## src/rtl/qsn_inverse_pipe_if.sv

```systemverilog
// Vector stream bundle for the inverse QSN: input side (i_*) and output side (o_*).
// The slave modport is the shifter's view; the master modport is the view of
// whoever feeds and drains it.
interface qsn_inverse_pipe_if #(
    parameter int DWIDTH        = 8,
    parameter int LiftingFactor = 8,
    parameter int SEL           = 3,
    parameter int TWIDTH        = 4
);
    logic              i_valid;
    logic              i_ready;
    logic [DWIDTH-1:0] i_data [LiftingFactor];
    logic [SEL-1:0]    i_shift;
    logic [TWIDTH-1:0] i_tag;
    logic              o_valid;
    logic              o_ready;
    logic [DWIDTH-1:0] o_data [LiftingFactor];
    logic [TWIDTH-1:0] o_tag;
    logic              o_err;

    modport master (
        output i_valid, i_data, i_shift, i_tag, o_ready,
        input  i_ready, o_valid, o_data, o_tag, o_err
    );

    modport slave (
        input  i_valid, i_data, i_shift, i_tag, o_ready,
        output i_ready, o_valid, o_data, o_tag, o_err
    );
endinterface

```

## src/rtl/qsn_inverse_pipe.sv

```systemverilog
// Inverse quasi-cyclic shift network: o_data[i] = i_data[(i - shift) mod Z].
// Three register stages: S0 captures the vector and the inverse amount,
// S1 applies the low half of the log rotator, S2 the high half.
module qsn_inverse_pipe #(
    parameter int DWIDTH        = 8,
    parameter int LiftingFactor = 8,
    parameter int SEL           = 3,
    parameter int TWIDTH        = 4
) (
    input  logic              clk,
    input  logic              rst,
    qsn_inverse_pipe_if.slave bus
);
    localparam int Z = LiftingFactor;
    localparam int L = SEL / 2;
    localparam int H = SEL - L;
    localparam logic [SEL:0] Z_EXT = (SEL+1)'(LiftingFactor);

    logic              s0_valid_reg;
    logic [DWIDTH-1:0] s0_data_reg [Z];
    logic [SEL-1:0]    s0_inv_reg;
    logic [TWIDTH-1:0] s0_tag_reg;
    logic              s0_err_reg;

    logic              s1_valid_reg;
    logic [DWIDTH-1:0] s1_data_reg [Z];
    logic [H-1:0]      s1_inv_hi_reg;
    logic [TWIDTH-1:0] s1_tag_reg;
    logic              s1_err_reg;

    logic              s2_valid_reg;
    logic [DWIDTH-1:0] s2_data_reg [Z];
    logic [TWIDTH-1:0] s2_tag_reg;
    logic              s2_err_reg;

    logic              ready0, ready1, ready2;
    logic              in_err;
    logic [SEL-1:0]    inv_next;
    logic [DWIDTH-1:0] s0_data_next [Z];
    logic [DWIDTH-1:0] lo_rot [Z];
    logic [DWIDTH-1:0] hi_rot [Z];

    // A stage can take new content when it is empty or its successor moves on.
    assign ready2     = ~s2_valid_reg | bus.o_ready;
    assign ready1     = ~s1_valid_reg | ready2;
    assign ready0     = ~s0_valid_reg | ready1;
    assign bus.i_ready = ready0;

    // Left rotation by (Z - shift) mod Z undoes a forward rotation by shift;
    // out-of-range shifts are flagged and their data zeroed.
    always_comb begin
        in_err   = {1'b0, bus.i_shift} >= Z_EXT;
        inv_next = '0;
        if (!in_err && bus.i_shift != '0)
            inv_next = SEL'(Z_EXT - {1'b0, bus.i_shift});
    end

    generate
        for (genvar gi = 0; gi < Z; gi++) begin : g_lane
            assign s0_data_next[gi] = in_err ? '0 : bus.i_data[gi];
            assign bus.o_data[gi]   = s2_data_reg[gi];
        end
    endgenerate

    // Low log stages: bit k rotates left by 2^k mod Z.
    always_comb begin : p_rot_lo
        logic [DWIDTH-1:0] cur [Z];
        logic [DWIDTH-1:0] nxt [Z];
        cur = s0_data_reg;
        nxt = cur;
        for (int k = 0; k < L; k++) begin
            if (s0_inv_reg[k]) begin
                for (int i = 0; i < Z; i++)
                    nxt[i] = cur[(i + ((1 << k) % Z)) % Z];
                cur = nxt;
            end
        end
        lo_rot = cur;
    end

    // High log stages: bit L+k rotates left by 2^(L+k) mod Z.
    always_comb begin : p_rot_hi
        logic [DWIDTH-1:0] cur [Z];
        logic [DWIDTH-1:0] nxt [Z];
        cur = s1_data_reg;
        nxt = cur;
        for (int k = 0; k < H; k++) begin
            if (s1_inv_hi_reg[k]) begin
                for (int i = 0; i < Z; i++)
                    nxt[i] = cur[(i + ((1 << (L + k)) % Z)) % Z];
                cur = nxt;
            end
        end
        hi_rot = cur;
    end

    // Pipeline registers; payload only updates when a valid vector moves in.
    always_ff @(posedge clk) begin
        if (rst) begin
            s0_valid_reg  <= 1'b0;
            s0_data_reg   <= '{default: '0};
            s0_inv_reg    <= '0;
            s0_tag_reg    <= '0;
            s0_err_reg    <= 1'b0;
            s1_valid_reg  <= 1'b0;
            s1_data_reg   <= '{default: '0};
            s1_inv_hi_reg <= '0;
            s1_tag_reg    <= '0;
            s1_err_reg    <= 1'b0;
            s2_valid_reg  <= 1'b0;
            s2_data_reg   <= '{default: '0};
            s2_tag_reg    <= '0;
            s2_err_reg    <= 1'b0;
        end else begin
            if (ready0) begin
                s0_valid_reg <= bus.i_valid;
                if (bus.i_valid) begin
                    s0_data_reg <= s0_data_next;
                    s0_inv_reg  <= inv_next;
                    s0_tag_reg  <= bus.i_tag;
                    s0_err_reg  <= in_err;
                end
            end
            if (ready1) begin
                s1_valid_reg <= s0_valid_reg;
                if (s0_valid_reg) begin
                    s1_data_reg   <= lo_rot;
                    s1_inv_hi_reg <= s0_inv_reg[SEL-1:L];
                    s1_tag_reg    <= s0_tag_reg;
                    s1_err_reg    <= s0_err_reg;
                end
            end
            if (ready2) begin
                s2_valid_reg <= s1_valid_reg;
                if (s1_valid_reg) begin
                    s2_data_reg <= hi_rot;
                    s2_tag_reg  <= s1_tag_reg;
                    s2_err_reg  <= s1_err_reg;
                end
            end
        end
    end

    assign bus.o_valid = s2_valid_reg;
    assign bus.o_tag   = s2_tag_reg;
    assign bus.o_err   = s2_err_reg;
endmodule

```

## src/flat_wrapper.sv

```systemverilog
// flat-port wrapper written by rule: the top's interface ports become plain ports
module qsn_inverse_pipe_flat 
#(
    parameter int DWIDTH        = 8,
    parameter int LiftingFactor = 8,
    parameter int SEL           = 3,
    parameter int TWIDTH        = 4
)
  (clk, rst, bus_i_valid, bus_i_data, bus_i_shift, bus_i_tag, bus_o_ready, bus_i_ready, bus_o_valid, bus_o_data, bus_o_tag, bus_o_err);
  qsn_inverse_pipe_if #(.DWIDTH(DWIDTH), .LiftingFactor(LiftingFactor), .SEL(SEL), .TWIDTH(TWIDTH)) bus_i ();
  input  logic clk;
  input  logic rst;
  input wire logic [$bits(bus_i.i_valid)-1:0] bus_i_valid;
  input wire logic [$bits(bus_i.i_data)-1:0] bus_i_data;
  input wire logic [$bits(bus_i.i_shift)-1:0] bus_i_shift;
  input wire logic [$bits(bus_i.i_tag)-1:0] bus_i_tag;
  input wire logic [$bits(bus_i.o_ready)-1:0] bus_o_ready;
  output wire logic [$bits(bus_i.i_ready)-1:0] bus_i_ready;
  output wire logic [$bits(bus_i.o_valid)-1:0] bus_o_valid;
  output wire logic [$bits(bus_i.o_data)-1:0] bus_o_data;
  output wire logic [$bits(bus_i.o_tag)-1:0] bus_o_tag;
  output wire logic [$bits(bus_i.o_err)-1:0] bus_o_err;
  assign bus_i.i_valid = bus_i_valid;
  assign bus_i.i_data = {>>{bus_i_data}};
  assign bus_i.i_shift = bus_i_shift;
  assign bus_i.i_tag = bus_i_tag;
  assign bus_i.o_ready = bus_o_ready;
  assign bus_i_ready = bus_i.i_ready;
  assign bus_o_valid = bus_i.o_valid;
  assign bus_o_data = {>>{bus_i.o_data}};
  assign bus_o_tag = bus_i.o_tag;
  assign bus_o_err = bus_i.o_err;
  qsn_inverse_pipe #(.DWIDTH(DWIDTH), .LiftingFactor(LiftingFactor), .SEL(SEL), .TWIDTH(TWIDTH)) u_core (.clk(clk), .rst(rst), .bus(bus_i));
endmodule
```

## config.mk

```make
export PLATFORM = asap7
export DESIGN_NAME = qsn_inverse_pipe_flat
export DESIGN_NICKNAME = d
export VERILOG_FILES = /design/src/rtl/qsn_inverse_pipe_if.sv /design/src/rtl/qsn_inverse_pipe.sv /design/src/flat_wrapper.sv
export SDC_FILE = /design/constraint.sdc
export NUM_CORES = 1
export LEC_CHECK = 0
export ABC_CLOCK_PERIOD_IN_PS = 259
export BUFFER_PORTS_ARGS = -buffer_cell BUFx2_ASAP7_75t_R
export CAP_MARGIN = 5
export CORE_MARGIN = 2
export CORE_UTILIZATION = 30
export CORNER = TC
export CTS_CLUSTER_DIAMETER = 10
export DETAILED_ROUTE_END_ITERATION = 7
export GPL_ROUTABILITY_DRIVEN = 0
export SYNTH_ARGS = -nofsm -noshare
export SYNTH_HDL_FRONTEND = slang
export SYNTH_SLANG_ARGS = --single-unit
export TNS_END_PERCENT = 50
```

## constraint.sdc

```tcl
# times in ps, capacitances in fF
create_clock -name clk -period 259 [get_ports clk]
set_input_delay 12.95 -clock clk [delete_from_list [all_inputs] [get_ports clk]]
set_output_delay 12.95 -clock clk [all_outputs]
set_load 2 [all_outputs]
```

==> results.cfg, run 1 <==
[yosys]
synth.avg_cell_area_um2 = 0.129
yosys_warnings = 1
yosys.area.top_type = DFFHQNx1
synth_area_leaders = DFFHQNx1 41%, NAND2x1 8.3%, AO21x1 7.7%
yosysUniqueCellTypes = 23
ys_seq_area_share_pct = 41.4
syn_inst = 1160
yosysTopAreaCellShare_pct = 41.4
synth_seq_cells = 212
syn_area_um2 = 149
syn-num-nets = 1235

[grt]
grt.total_usage_pct = 6.34
grt_overflow = 0
grt_pass1_wl_mm = 5.74
grt_pass1_vias = 10200
grt_max_degree = 77

[timing]
slew_violations = 0
slew_headroom_pct = 63.4
finalCriticalPeriod_ps = 259
hold_viol_final = 0
period_share_pct = 100
setup_viol = 1
worst_slew_pin_slew_ps = 117
fin_ws_ps = -0.00586
rsz0062_at_grt = true
clock_skew_ps = 6.97
fmax_ghz = 3.86

[cells_and_area]
stdcell_area_um2 = 185
mostFrequentLayoutCells = 361 x BUFx2, 210 x DFFHQNx1, 140 x NAND2x1
nNetsFinal = 1558
final_common_cell = BUFx2
layout.cells.non_filler = 1655
fin_util_pct = 37.5
drive_gt1_share_pct = 48.8
num_antenna_cells = 0
area_delta_synth_final_pct = 23.8

[clock_tree]
clkTransAtPathRegs_ps = 17
cts_htree_levels = 1
cts.sinks = 212
clock-root-buffer = BUFx8
insertion_delay_ps = 83
cts_tree = done
clk_path_buf_depth = 3
cts_buffers = 15

[die]
die_w_um = 26.3
dieArea_um2 = 692
io_pins = 146
initial_core_util_pct = 30.3
die_height_um = 26.3
rows = 82
core-area_um2 = 493

[power_and_ir_drop]
power.density_mw_per_mm2 = 13300
peakVddDrop_mv = 4.58
power_leakage_nw = 165

[worst_setup_path]
slowest_delay_ps = 55
cp_top_family = compound AO/OA/AOI/OAI gates
crit_type = reg2reg
slowest_stage = DFFHQNx1
worst-path-buf-inv = 3
crit_required_ps = 324
crit_chain = BUFx3 > INVx1 > OA211x2 > BUFx10 > AO222x2 > NOR2x1
cp-end-kind = flop
crit_path_max_fanout = 41
cp.arrival_ps = 324
start_kind = flop

[placed_design]
dpl_cell_area_um2 = 161
dp_cells = 1405
io_buffers = 144
hpwl_mm = 2.89

[job]
cap_violations = 0

[run_status]
failed_checks = setup timing
status = finished with violations

[worst_hold_path]
min_path_type = in2reg

[detailed_routing]
wl_per_cell_um = 2.30
vias = 11300
firstDrtPassIters = 4
drcViolationCount = 0
drtIter0Drc = 321
ant_nets = 0
vias_per_cell = 6.81
finalWirelength_mm = 3.81
-- worst paths after layout --
check	startpoint	cells after the start	slack [ps]	endpoint
worst max-delay path	u_core.s1_valid_reg$_SDFFE_PP0P_	6	-0.006	u_core.bus.o_data[54]$_SDFFE_PP0P_
worst min register to register	u_core.s0_valid_reg$_SDFFE_PP0P_	1	57	u_core.s1_valid_reg$_SDFFE_PP0P_
worst min-delay path	rst	5	5	u_core.s1_data_reg[33]$_SDFFE_PP0P_
worst max register to register	u_core.s1_valid_reg$_SDFFE_PP0P_	6	-0.006	u_core.bus.o_data[54]$_SDFFE_PP0P_
-- metrics by stage --
stage	total power [mW]	setup TNS (ps)	hold slack [ps]	setup WS [ps]
finish	2.45	-0.00586	4.68	-0.00586
global route	2.52	-75.6	1.05	-5.56
CTS	2.46	0	0.195	1.18
detailed placement	1.55	0	48.8	3.98
global placement	1.55	0	48.9	5.97
floorplan	1.47	0	18.1	5.71
-- worst min-delay path: cells and delay by family --
| family | cells | cell delay (ps) |
|---|---|---|
| buf+inv | 3 | 61 |
| simple gates | 2 | 26 |
-- cells in the mapped netlist (all sizes together) --
master / n
AND2: 129
AND4: 1
AO21: 131
AO222: 64
AOI21: 3
BUF: 111
DFFHQN: 212
INV: 81
NAND2: 142
NOR2: 66
OA21: 2
OA211: 82
OAI21: 1
OR2: 1
OR3: 131
OR4: 1
TIELO: 1
XOR2: 1
-- layout make-up --
cell class / instances / area, um2
sequential: 212 / 61.8
clock buffer: 21 / 5.74
inverter: 81 / 3.59
fill: 2385 / 308
tie: 1 / 0.0437
clock inverter: 4 / 1.21
multi-input combinational: 755 / 74.4
tap: 164 / 4.78
timing repair buffer: 417 / 33.3
-- logic make-up (layout without fill, tap and decap cells) --
group | count (synthesis) | in the layout | share of synthesized area, %
XOR/XNOR | 1 | 1 | 0.107
other | 1 | 1 | 0.0293
AND/OR/NAND/NOR | 471 | 471 | 27.6
flip-flops | 212 | 212 | 41.4
buffers and inverters | 192 | 523 | 8.80
AO/OA/AOI/OAI | 283 | 283 | 22.0
-- metal layers --
layer | wire length, um | track usage (%)
M2 | 1750 | 16.1
M3 | 1700 | 11.7
M4 | 236 | 1.56
M5 | 124 | 1.57
M6 | 0 | 0
M7 | 0 | 0
-- report_power, final --
| part | switching, mW | total [mW] | internal [mW] |
|---|---|---|---|
| logic | 0.209 | 0.485 | 0.276 |
| registers | 0.0527 | 1.10 | 1.05 |
| clock network | 0.383 | 0.869 | 0.486 |
| total | 0.644 | 2.45 | 1.81 |
-- what timing repair did --
item                                    4_1_cts  5_1_grt
pin swaps                                     1        4
endpoints found under the setup margin       22       91
setup buffers                                 3        3
gates resized for setup                       0        8
hold buffers                                219        0
hold endpoints to repair                     84        0
Power figures use the tool's default switching activity.
==> run 2, diff against run 1 <==
- ABC_AREA: default -> 1
==> run 2 against run 1 <==
- the run ends with hold timing, setup timing unresolved
- sequential power is essentially flat
- routed wire length grew 8.4%
- cell count grew 22%
- flip-flop and latch count is the same
- global-route usage shrank 0.15 points
- largest power group unchanged
- combinational power shrank 4.5%
- worst setup slack lost 11 ps
- critical path depth grew 3
- via count grew 12%
- clock power shrank 4.5%
- total power shrank 3.4%
==> results.cfg, run 2 <==
[clock_tree]
insertion_delay_ps = 86
clock-root-buffer = BUFx8
clk_path_buf_depth = 3
cts_htree_levels = 1
clkTransAtPathRegs_ps = 16
cts.sinks = 212
cts_tree = done
cts_buffers = 15

[timing]
hold_viol_final = 1
rsz0062_at_grt = true
setup_viol = 71
fmax_ghz = 3.70
period_share_pct = 104
clock_skew_ps = 9.66
finalCriticalPeriod_ps = 270
slew_violations = 0
worst_slew_pin_slew_ps = 281
fin_ws_ps = -11.1
slew_headroom_pct = 12.1
holdWs_ps = -0.180

[worst_hold_path]
min_path_type = in2reg
hp-start = rst

[placed_design]
dp_cells = 1757
hpwl_mm = 3.21
io_buffers = 144

[yosys]
synth_comb_area_leader = compound AO/OA/AOI/OAI gates
syn-num-nets = 1570
post_synth_xor_area_fraction_pct = 0.184
synthAdderAreaFrac_pct = 0
yosysTopAreaCellShare_pct = 35.5
ys_seq_area_share_pct = 35.5
yosys_warnings = 1
syn_inst = 1495
synth-simple-area-share_pct = 21.9
synth_ff_type = DFFHQNx1
syn_area_um2 = 174
synth_compound_area_share_pct = 32.0
synth_area_leaders = DFFHQNx1 35%, AOI21x1 14%, AO21x1 13%
netlist_top_cells_count = 266 x AO21x1, 236 x NOR2x1, 212 x DFFHQNx1
yosysMostFrequentCell = AO21x1
yosysUniqueCellTypes = 18
synth_seq_cells = 212
synth.avg_cell_area_um2 = 0.117
yosys.area.top_type = DFFHQNx1
synthArstFlopShare_pct = 0

[grt]
use_m2_pct = 15.8
busiest_layer = M2
grt_max_degree = 72
grt.total_usage_pct = 6.20
grt.m4_usage_pct = 1.26
grtUsagem3_pct = 11.6
grt_overflow = 0
grt_pass1_wl_mm = 6.41
grt_pass1_vias = 11900

[die]
core-area_um2 = 571
rows = 88
initial_core_util_pct = 30.5
dieArea_um2 = 790
io_pins = 146
die_w_um = 28.1
die_height_um = 28.1

[worst_setup_path]
crit_required_ps = 329
slowest_delay_ps = 63
r2r-start = u_core.bus.o_valid$_SDFFE_PP0P_
slowest_stage = DFFHQNx1
cp.arrival_ps = 340
crit_start = u_core.bus.o_valid$_SDFFE_PP0P_
crit_type = reg2reg
worst-path-buf-inv = 4
cp-end-kind = flop
crit_chain = NOR2x2 > NAND2x2 > BUFx3 > BUFx3 > OAI21x1 > BUFx3 > BUFx6f > NOR2x1 > NOR2x2
crit_top_cell = BUFx3
crit_path_max_fanout = 11
cp_top_family = buffers and inverters
start_kind = flop

[run_status]
failed_checks = hold timing, setup timing
status = finished with violations

[power_and_ir_drop]
power.density_mw_per_mm2 = 11100
peakVddDrop_mv = 5.82
power_leakage_nw = 190

[job]
cap_violations = 0

[detailed_routing]
firstDrtPassIters = 4
drcViolationCount = 0
drtIter0Drc = 313
finalWirelength_mm = 4.13
ant_nets = 0
vias = 12600
vias_per_cell = 6.23
wl_per_cell_um = 2.04

[cells_and_area]
num_antenna_cells = 0
final_common_cell = BUFx2
area_delta_synth_final_pct = 22.7
mostFrequentLayoutCells = 374 x BUFx2, 266 x AO21x1, 233 x NOR2x1
layout.cells.non_filler = 2025
fillers = 2822
nNetsFinal = 1915
drive_gt1_share_pct = 28.2
run 2: changes by cell type after synthesis, moves of 36 or more:
cell / change
OAI21x1: +71
OA211x2: -82
NOR2x2: +36
AO21x1: +135
AND2x2: -129
INVx1: +128
AOI21x1: +201
OR3x1: -131
AO222x2: -64
NOR2x1: +170
run 2: metrics by stage:
step                instance area, um2  worst slack (ps)  power (mW)  util [%]  setup TNS [ps]
floorplan                          174              19.0        1.41         -               0
global placement                   188              13.7        1.50      33.0               0
detailed placement                 188              10.3        1.51      33.0               0
CTS                                213             -8.31        2.38      37.3           -57.5
global route                       214             -18.9        2.44      37.4           -1045
finish                             214             -11.1        2.37      37.4            -441
run 2: per-layer routing:
layer	vias up	wire length (um)
M7	-	0
M6	0	0
M5	0	131
M4	96	224
M3	415	1840
M2	6710	1940
M1	5402	-
run 2: worst paths after layout:
path,slack (ps),cells after the start,endpoint
setup / recovery,-11,9,u_core.s0_data_reg[23]$_SDFFE_PP0P_
hold reg to reg,55,1,u_core.bus.o_tag[1]$_SDFFE_PP0P_
setup reg to reg,-11,9,u_core.s0_data_reg[23]$_SDFFE_PP0P_
hold / removal,-0.2,5,u_core.s0_data_reg[55]$_SDFFE_PP0P_
run 2: final cells by class:
class,instances,area [um2],area share [%]
tie,1,0.0437,0.0205
inverter,211,9.36,4.38
multi-input combinational,957,94.4,44.1
clock inverter,6,0.919,0.430
clock buffer,20,5.32,2.49
tap,176,5.13,2.40
timing repair buffer,442,36.7,17.2
sequential,212,61.9,29.0
run 2: logic make-up after synthesis:
family                 Yosys count
flip-flops                     212
XOR/XNOR                         2
other                            1
AND/OR/NAND/NOR                410
buffers and inverters          325
AO/OA/AOI/OAI                  545
run 2: repair_timing:
action | in CTS | in global routing
endpoints found under the hold margin | 74 | 0
gates resized for setup | 20 | 8
pin swaps | 2 | 3
setup buffers | 6 | 2
gates cloned | 2 | 1
setup endpoints to repair | 1 | 88
hold buffers | 231 | 0
run 2: report_power, final:
part / internal [mW] / leakage [nW] / switching (mW) / total, mW
Sequential: 1.04 / 47.7 / 0.0394 / 1.08
Clock: 0.447 / 9.14 / 0.382 / 0.830
Combinational: 0.202 / 133 / 0.262 / 0.463
run 2: worst reg2reg max path, delay by kind of cell (launching register included):
kind / cells / stage delay, ps
DFF: 1 / 63
and+or+nand+nor: 4 / 66
buffers and inverters: 4 / 108
AOI/OAI and AO/OA: 1 / 19
==> run 3, diff against run 2 <==
- CORE_UTILIZATION: 30 -> 35
==> run 3 against run 2 <==
- the flow finishes with violations (setup timing)
- cell count fell by 0.84%
- die area is 12% lower
- utilization is 6.9 points higher
- design area grew 2.1%
- non-clock buffer count is 2 lower
- total power is 0.71% higher
- maximum frequency about the same
- critical path type is now reg2out
- largest cell class unchanged
==> results.cfg, run 3 (synthesized netlist as in run 2, its figures left out) <==
[timing]
hold_viol_final = 0
period_share_pct = 104
slew_headroom_pct = 35.8
worst_slew_pin_slew_ps = 205
finalCriticalPeriod_ps = 270
tns_ps = -275
clock_skew_ps = 7.43
fmax_ghz = 3.70
setup_viol = 87
fin_ws_ps = -11.0
rsz0062_at_grt = true
slew_violations = 0

[worst_setup_path]
start_kind = flop
crit_required_ps = 246
crit_path_max_fanout = 2
crit_type = reg2out
cp.arrival_ps = 257
cp-end-kind = output pin

[power_and_ir_drop]
power.total_mw = 2.39
pwr-share-clk_pct = 34.5
p_switching_mw = 0.667
power_leakage_nw = 197
power_switching_share_pct = 27.9
pwr-share-comb_pct = 20.4
p_int_mw = 1.72
peakVddDrop_mv = 5.14
power.density_mw_per_mm2 = 10900
power_frac_seq_pct = 45.1

[die]
io_pins = 146
dieArea_um2 = 692
initial_core_util_pct = 35.4
die_w_um = 26.3
core-area_um2 = 493
die_height_um = 26.3
rows = 82

[cells_and_area]
area_delta_synth_final_pct = 25.2
final_common_cell = BUFx2
fillers = 2489
drive_gt1_share_pct = 31.2
num_antenna_cells = 0
mostFrequentLayoutCells = 363 x BUFx2, 266 x AO21x1, 209 x DFFHQNx1
fin_util_pct = 44.3
nNetsFinal = 1913

[detailed_routing]
vias = 12800
wl_per_cell_um = 2.03
vias_per_cell = 6.35
drtIter0Drc = 269
firstDrtPassIters = 4
ant_nets = 0
drcViolationCount = 0
finalWirelength_mm = 4.09

[grt]
grt_max_degree = 72
grt_pass1_wl_mm = 6.20
grt_pass1_vias = 11600
grt.total_usage_pct = 6.79
grt_overflow = 0

[placed_design]
io_buffers = 144
hpwl_mm = 3.04

[clock_tree]
cts.sinks = 212
clk_path_buf_depth = 3
cts_buffers = 15
cts_htree_levels = 1
insertion_delay_ps = 83
cts_tree = done
clock-root-buffer = BUFx8
clkTransAtPathRegs_ps = 18

[run_status]
failed_checks = setup timing
status = finished with violations

[job]
cap_violations = 0

[worst_hold_path]
min_path_type = in2reg
==> run 3: per-stage QoR <==
stage | cells | hold WS (ps) | worst slack (ps) | instance area [um2]
2_1_floorplan | 1495 | 21.6 | 19.0 | 174
3_3_place_gp | 1739 | 39.9 | 15.0 | 188
3_5_place_dp | 1739 | 40.3 | 13.1 | 188
4_1_cts | 1989 | 0.891 | -9.47 | 211
5_1_grt | 2008 | 1.17 | -22.7 | 218
6_report | 2008 | 3.07 | -11.0 | 218
==> run 3: cell type report <==
type	instances	area (um2)	share of cell area, %
Timing Repair Buffer	440	38.5	17.6
Sequential cell	212	61.9	28.4
Inverter	211	9.35	4.28
Tap cell	164	4.78	2.19
Tie cell	1	0.0437	0.0200
Clock inverter	2	0.175	0.0802
Clock buffer	21	5.70	2.61
Multi-Input combinational cell	957	97.8	44.8
==> run 3: power by group through the flow <==
stage | logic (mW) | registers [mW] | clock network [mW]
after floorplan | 0.316 | 1.10 | 0
after global placement | 0.394 | 1.11 | 0
after detailed placement | 0.396 | 1.11 | 0
after CTS | 0.454 | 1.08 | 0.831
after global routing | 0.512 | 1.08 | 0.858
final | 0.486 | 1.08 | 0.822
==> run 3: worst paths after layout <==
check,cells past startpoint,endpoint,start,slack (ps)
setup reg to reg,7,u_core.s1_data_reg[57]$_SDFFE_PP0P_,u_core.bus.o_valid$_SDFFE_PP0P_,-8
hold / removal,6,u_core.s0_data_reg[32]$_SDFFE_PP0P_,bus_i_data[32],3
hold reg to reg,1,u_core.bus.o_tag[1]$_SDFFE_PP0P_,u_core.s1_tag_reg[1]$_SDFFE_PP0P_,53
setup / recovery,7,bus_i_ready,u_core.bus.o_valid$_SDFFE_PP0P_,-11
==> run 3: timing repair <==
action / in CTS / in global routing
hold endpoints to repair: 92 / 0
gates cloned: 2 / 6
endpoints found under the setup margin: 1 / 151
setup buffers: 5 / 15
hold buffers: 220 / 0
gates resized for setup: 17 / 94
pin swaps: 1 / 13
==> run 3: layer usage <==
metal  share of wire [%]  GRT usage, %  up-vias  wire length [um]
M5                   2.5          1.38        0               101
M3                    45          12.6      422              1850
M1                     -             -     5394                 -
M2                    46          17.4     6848              1890
M4                   6.0          1.68       87               245
M7                     0             0        -                 0
M6                     0             0        0                 0
==> run 3: worst max-delay path, stage by stage (launching register included) <==
cell      delay (ps)
DFFHQNx1          56
BUFx3             23
NOR2x2            14
NAND2x2           17
BUFx16f           23
NOR2x2            10
INVx2             12
BUFx6f            17
